## src/rtl/mem_1r1w_pipe.sv

```systemverilog
// Generic 1-read/1-write memory: lane write mask, pipelined read with valid strobe,
// zero-initialisation after reset. Define MEM_1R1W_BYPASS_EN for write-to-read forwarding.
module mem_1r1w_pipe #(
    parameter int unsigned DEPTH        = 48,
    parameter int unsigned WIDTH        = 64,
    parameter int unsigned MASK_GRAN    = 8,
    parameter int unsigned READ_LATENCY = 1,
    parameter int unsigned ADDR_W       = $clog2(DEPTH),
    parameter int unsigned MASK_W       = WIDTH / MASK_GRAN
) (
    input  logic              clock,
    input  logic              reset_n,
    input  logic [ADDR_W-1:0] R0_addr,
    input  logic              R0_en,
    output logic [WIDTH-1:0]  R0_data,
    output logic              R0_valid,
    input  logic [ADDR_W-1:0] W0_addr,
    input  logic              W0_en,
    input  logic [WIDTH-1:0]  W0_data,
    input  logic [MASK_W-1:0] W0_mask,
    output logic              init_busy
);

    localparam logic [ADDR_W-1:0] LastIdx = ADDR_W'(DEPTH - 1);

    typedef enum logic [0:0] {StInit, StRun} state_e;

    state_e            state_q, state_d;
    logic [ADDR_W-1:0] init_cnt_q, init_cnt_d;
    logic              init_we;
    logic              run;

    logic [WIDTH-1:0]  mem [DEPTH];

    logic              w_in_range, r_in_range;
    logic              w_fire, r_fire;
    logic [WIDTH-1:0]  rd_word, rd_next;

    logic [READ_LATENCY-1:0] vld_q;
    logic [WIDTH-1:0]        dat_q [READ_LATENCY];

    // ------------------------------------------------------------------
    // Init / run FSM
    // ------------------------------------------------------------------
    always_ff @(posedge clock or negedge reset_n) begin
        if (!reset_n) begin
            state_q    <= StInit;
            init_cnt_q <= '0;
        end else begin
            state_q    <= state_d;
            init_cnt_q <= init_cnt_d;
        end
    end

    always_comb begin
        state_d    = state_q;
        init_cnt_d = init_cnt_q;
        unique case (state_q)
            StInit: begin
                init_cnt_d = init_cnt_q + ADDR_W'(1);
                if (init_cnt_q == LastIdx) begin
                    state_d    = StRun;
                    init_cnt_d = '0;
                end
            end
            StRun: begin
                state_d = StRun;
            end
            default: begin
                state_d = StInit;
            end
        endcase
    end

    always_comb begin
        init_busy = 1'b0;
        init_we   = 1'b0;
        run       = 1'b0;
        unique case (state_q)
            StInit: begin
                init_busy = 1'b1;
                init_we   = 1'b1;
            end
            StRun: begin
                run = 1'b1;
            end
            default: begin
                init_busy = 1'b1;
            end
        endcase
    end

    // ------------------------------------------------------------------
    // Array write port
    // ------------------------------------------------------------------
    assign w_in_range = 32'(W0_addr) < DEPTH;
    assign r_in_range = 32'(R0_addr) < DEPTH;
    assign w_fire     = run & W0_en & w_in_range;
    assign r_fire     = run & R0_en;

    always_ff @(posedge clock) begin
        if (init_we) begin
            mem[init_cnt_q] <= '0;
        end else if (w_fire) begin
            for (int i = 0; i < MASK_W; i++) begin
                if (W0_mask[i]) begin
                    mem[W0_addr][i*MASK_GRAN +: MASK_GRAN] <= W0_data[i*MASK_GRAN +: MASK_GRAN];
                end
            end
        end
    end

    // ------------------------------------------------------------------
    // Read sample (stage 0 input)
    // ------------------------------------------------------------------
    assign rd_word = r_in_range ? mem[R0_addr] : '0;

`ifdef MEM_1R1W_BYPASS_EN
    logic [WIDTH-1:0] bit_mask;
    logic             collision;

    always_comb begin
        bit_mask = '0;
        for (int i = 0; i < MASK_W; i++) begin
            bit_mask[i*MASK_GRAN +: MASK_GRAN] = {MASK_GRAN{W0_mask[i]}};
        end
    end

    // w_fire already implies the write address is in range.
    assign collision = w_fire & r_in_range & (W0_addr == R0_addr);
    assign rd_next   = collision ? ((W0_data & bit_mask) | (rd_word & ~bit_mask)) : rd_word;
`else
    // Nonblocking array update makes a same-address read see the old word.
    assign rd_next = rd_word;
`endif

    // ------------------------------------------------------------------
    // Read pipeline; data stages only load behind a valid so the output holds.
    // ------------------------------------------------------------------
    always_ff @(posedge clock or negedge reset_n) begin
        if (!reset_n) begin
            vld_q <= '0;
            for (int i = 0; i < int'(READ_LATENCY); i++) begin
                dat_q[i] <= '0;
            end
        end else begin
            vld_q[0] <= r_fire;
            if (r_fire) begin
                dat_q[0] <= rd_next;
            end
            for (int i = 1; i < int'(READ_LATENCY); i++) begin
                vld_q[i] <= vld_q[i-1];
                if (vld_q[i-1]) begin
                    dat_q[i] <= dat_q[i-1];
                end
            end
        end
    end

    assign R0_valid = vld_q[READ_LATENCY-1];
    assign R0_data  = dat_q[READ_LATENCY-1];

endmodule

```

## config.mk

```make
export PLATFORM = ihp-sg13g2
export DESIGN_NAME = mem_1r1w_pipe
export DESIGN_NICKNAME = d
export VERILOG_FILES = /design/src/rtl/mem_1r1w_pipe.sv
export SDC_FILE = /design/constraint.sdc
export NUM_CORES = 2
export LEC_CHECK = 0
export ABC_CLOCK_PERIOD_IN_PS = 4700
export BUFFER_PORTS_ARGS = -buffer_cell sg13g2_buf_4
export CAP_MARGIN = 20
export CELL_PAD_IN_SITES_DETAIL_PLACEMENT = 0
export CELL_PAD_IN_SITES_GLOBAL_PLACEMENT = 1
export CORE_MARGIN = 20
export CORE_UTILIZATION = 45
export CTS_BUF_LIST = sg13g2_buf_8
export DETAILED_ROUTE_END_ITERATION = 8
export GPL_TIMING_DRIVEN = 0
export HOLD_SLACK_MARGIN = 0.03
export PLACE_DENSITY_LB_ADDON = 0.08
export SYNTH_ARGS = -nofsm -noshare
export SYNTH_HDL_FRONTEND = slang
export SYNTH_SLANG_ARGS = --single-unit
```

## constraint.sdc

```tcl
create_clock -name clock -period 4.7 [get_ports clock]
set_clock_uncertainty 0.15 [all_clocks]
set_input_delay 0.235 -clock clock [delete_from_list [all_inputs] [get_ports clock]]
set_output_delay 0.235 -clock clock [all_outputs]
set_load 0.02 [all_outputs]
```

==> results_dict.tcl <==
set metrics [dict create \
    finalInstanceArea_um2 318000 \
    dpl.cell_count 14000 \
    power.internal_w 0.0457 \
    synth-seq-cells 3144 \
    placed_area_um2 304000 \
    ys_warn_count 1 \
    grtUsageTotal_pct 21.2 \
    fillers 30700 \
    synth.top_cells.by_area "dfrbpq_1 57%, mux2_1 22%, mux4_1 11%" \
    r2r_setup_slack_ps 430 \
    peakVddDrop_v 0.00466 \
    synth_cell_types 32 \
    cts_sinks 3144 \
    final_core_util_pct 53.2 \
    synth_most_common_cell "mux2_1" \
    grt_max_degree 17 \
    ys_top_cells_by_count "3254 x mux2_1, 3144 x dfrbpq_1, 774 x mux4_1, 452 x buf_4, 444 x buf_2" \
    drc_errors 0 \
    cap_violations 0 \
    setup_viol 1 \
    arrival_ps 5140 \
    root_buffer "buf_8" \
    initial_core_util_pct 45.3 \
    synth_area_um2 271000 \
    grt_pass1_vias 104000 \
    postCtsSetupRepairBufs 0 \
    leakagePower_nw 19600 \
    coreArea_um2 598000 \
    vias 110000 \
    seq_area_um2 154000 \
    p_comb_share_pct 7.9 \
    cts_made_buffers 463 \
    grt_overflow 0 \
    num_io_pins 154 \
    clockBufferDepth 4 \
    tap_cells 0 \
    hp-class "reg2reg" \
    maxSlewViolCount 0 \
    cts_tree "built" \
    worstMarginPinSlew_ps 1680 \
    ant_nets 0 \
    power_density_nw_per_um2 177 \
    failed_checks "fanout limit, setup timing" \
    synth_area_per_cell_um2 27.5 \
    die_x_um 816 \
    synth_top_area_share_pct 56.8 \
    rsz0062_at_grt "false" \
    ys.flop_type "dfrbpq_1" \
    grt_pass1_wl_um 1410000 \
    synthCells 9855 \
    power.share.clock_pct 27.6 \
    crit_fanout 8 \
    rows 204 \
    drive_gt1_share_pct 12.3 \
    syn_to_final_growth_pct 17.3 \
    pwr-share-seq_pct 64.5 \
    yosysTopAreaCell "dfrbpq_1" \
    finalCritPeriodShare_pct 102 \
    startpoint_type "primary input" \
    metal2_length_um 463000 \
    period_minus_slack_ps 4770 \
    dieArea_um2 666000 \
    wl_um 1140000 \
    routed-wl-metal4_um 116000 \
    chipHeight_um 816 \
    fin_cells 14600 \
    antenna_found_initial 74 \
    vias_per_cell 7.55 \
    p_sw_w 0.0105 \
    p_sw_share_pct 18.7 \
    fmax_mhz 210 \
    setup_slack_ps -70.8 \
    total_power_w 0.0562 \
    multi_input_area_um2 102000 \
    place.gp.congestion 0.616 \
    wl_per_cell_um 78.1 \
    slew_headroom_pct 32.9 \
    nets 14600 \
    clock_latency_ps 660 \
    drt_iter0_drc 14300 \
    yosysSeqAreaShare_pct 56.8 \
    hpwl_um 911000 \
    ctsHtreeMaxLevel 6 \
    hold_violations 0 \
    required_ps 5070 \
    outcome "complete, but fails checks" \
    drv_fanout 9 \
    port_buffers 148 \
    cp-end-kind "register" \
    wl_metal3_um 520000 \
    cts.clk_slew.worst_paths_ps 30 \
    path_class "in2reg" \
    firstDrtPassIters 6 \
]
placed cells by master, fill, tap and decap left out, types with 17 or more instances in the layout:
master,n
tiehi,3072
nand4_1,305
nand2b_1,118
or2_1,18
mux4_1,774
nand2_1,80
dlygate4sd3_1,68
buf_4,600
nor2_1,65
a221oi_1,69
buf_1,1079
a21oi_1,116
antennanp,39
dfrbpq_1,3144
nor2b_1,27
a21o_1,17
buf_2,446
o21ai_1,133
mux2_1,3254
buf_8,730
inv_1,53
a22oi_1,137
nand3_1,147
and2_1,87
worst max-delay path: stages:
cell and delay, ps:
buf_2 120, buf_2 180, buf_1 370, buf_2 290
buf_1 630, buf_2 410, buf_1 700, nor2_1 930
nand2_1 380, nand4_1 600, mux2_1 240
sequential cells by signal, summed over array words and instances (netlist names):
register	count
R0_data	64
R0_valid	1
mem	3072
state_q	1
init_cnt_q	6
per-stage QoR:
step	worst slack [ps]	setup TNS, ps	hold slack [ps]
2_1_floorplan	2840	0	147
3_3_place_gp	168	0	154
3_5_place_dp	-1230	-12810	156
4_1_cts	125	0	31.0
5_1_grt	130	0	39.4
6_report	-70.8	-70.8	155
cells by family (layout without fill, tap and decap cells):
kind of cell	count (synthesis)	count (layout)	share of synthesized area [%]
mux	4028	4028	32.7
other cells	1	3111	0.00268
buf+inv	1334	2987	5.63
flops	3144	3144	56.8
simple gates	872	872	3.05
compound gates	472	472	1.83
xor+xnor	4	4	0.0214
final timing paths:
path / from / to / depth (start not counted)
setup / recovery: R0_addr[3] / R0_data[39] / 11
hold / removal: R0_data[20] / R0_data[20] / 2
setup reg to reg: state_q / R0_data[39] / 9
hold reg to reg: R0_data[20] / R0_data[20] / 2
max in group asynchronous: reset_n / R0_data[30] / 4
min in group asynchronous: reset_n / R0_data[6] / 2
final cells by class:
cell class                 count  share of cell area, %
clock buffer                 517                   3.83
antenna                       39                 0.0668
buffer                      1287                   4.72
tie                         3072                   7.01
sequential                  3144                   48.4
multi-input combinational   5376                   32.0
clock inverter                 7                 0.0126
timing repair buffer        1129                   3.83
inverter                      47                 0.0804
what timing repair did:
action / 4_1_cts / 5_1_grt
endpoints found under the hold margin: 1129 / 0
hold buffers: 68 / 0
endpoints found under the setup margin: 5 / 0
gates resized for setup: 2 / 0
metal layers:
metal,vias to the layer above,part of all wire [%],global-route usage (%)
Metal4,1625,10,4.18
Metal3,7904,46,35.6
Metal2,54700,41,43.2
Metal5,-,3.8,2.35
Metal1,46100,-,-
power groups by stage:
stage | Sequential, W | Clock (W) | Combinational, W
final | 0.0362 | 0.0155 | 0.00442
after floorplan | 0.0366 | 0 | 0.00184
after global placement | 0.0366 | 0 | 0.00365
after global routing | 0.0362 | 0.0161 | 0.00443
after CTS | 0.0362 | 0.0151 | 0.00421
after detailed placement | 0.0366 | 0 | 0.00417
No activity file was read; power rests on OpenSTA's default activity.
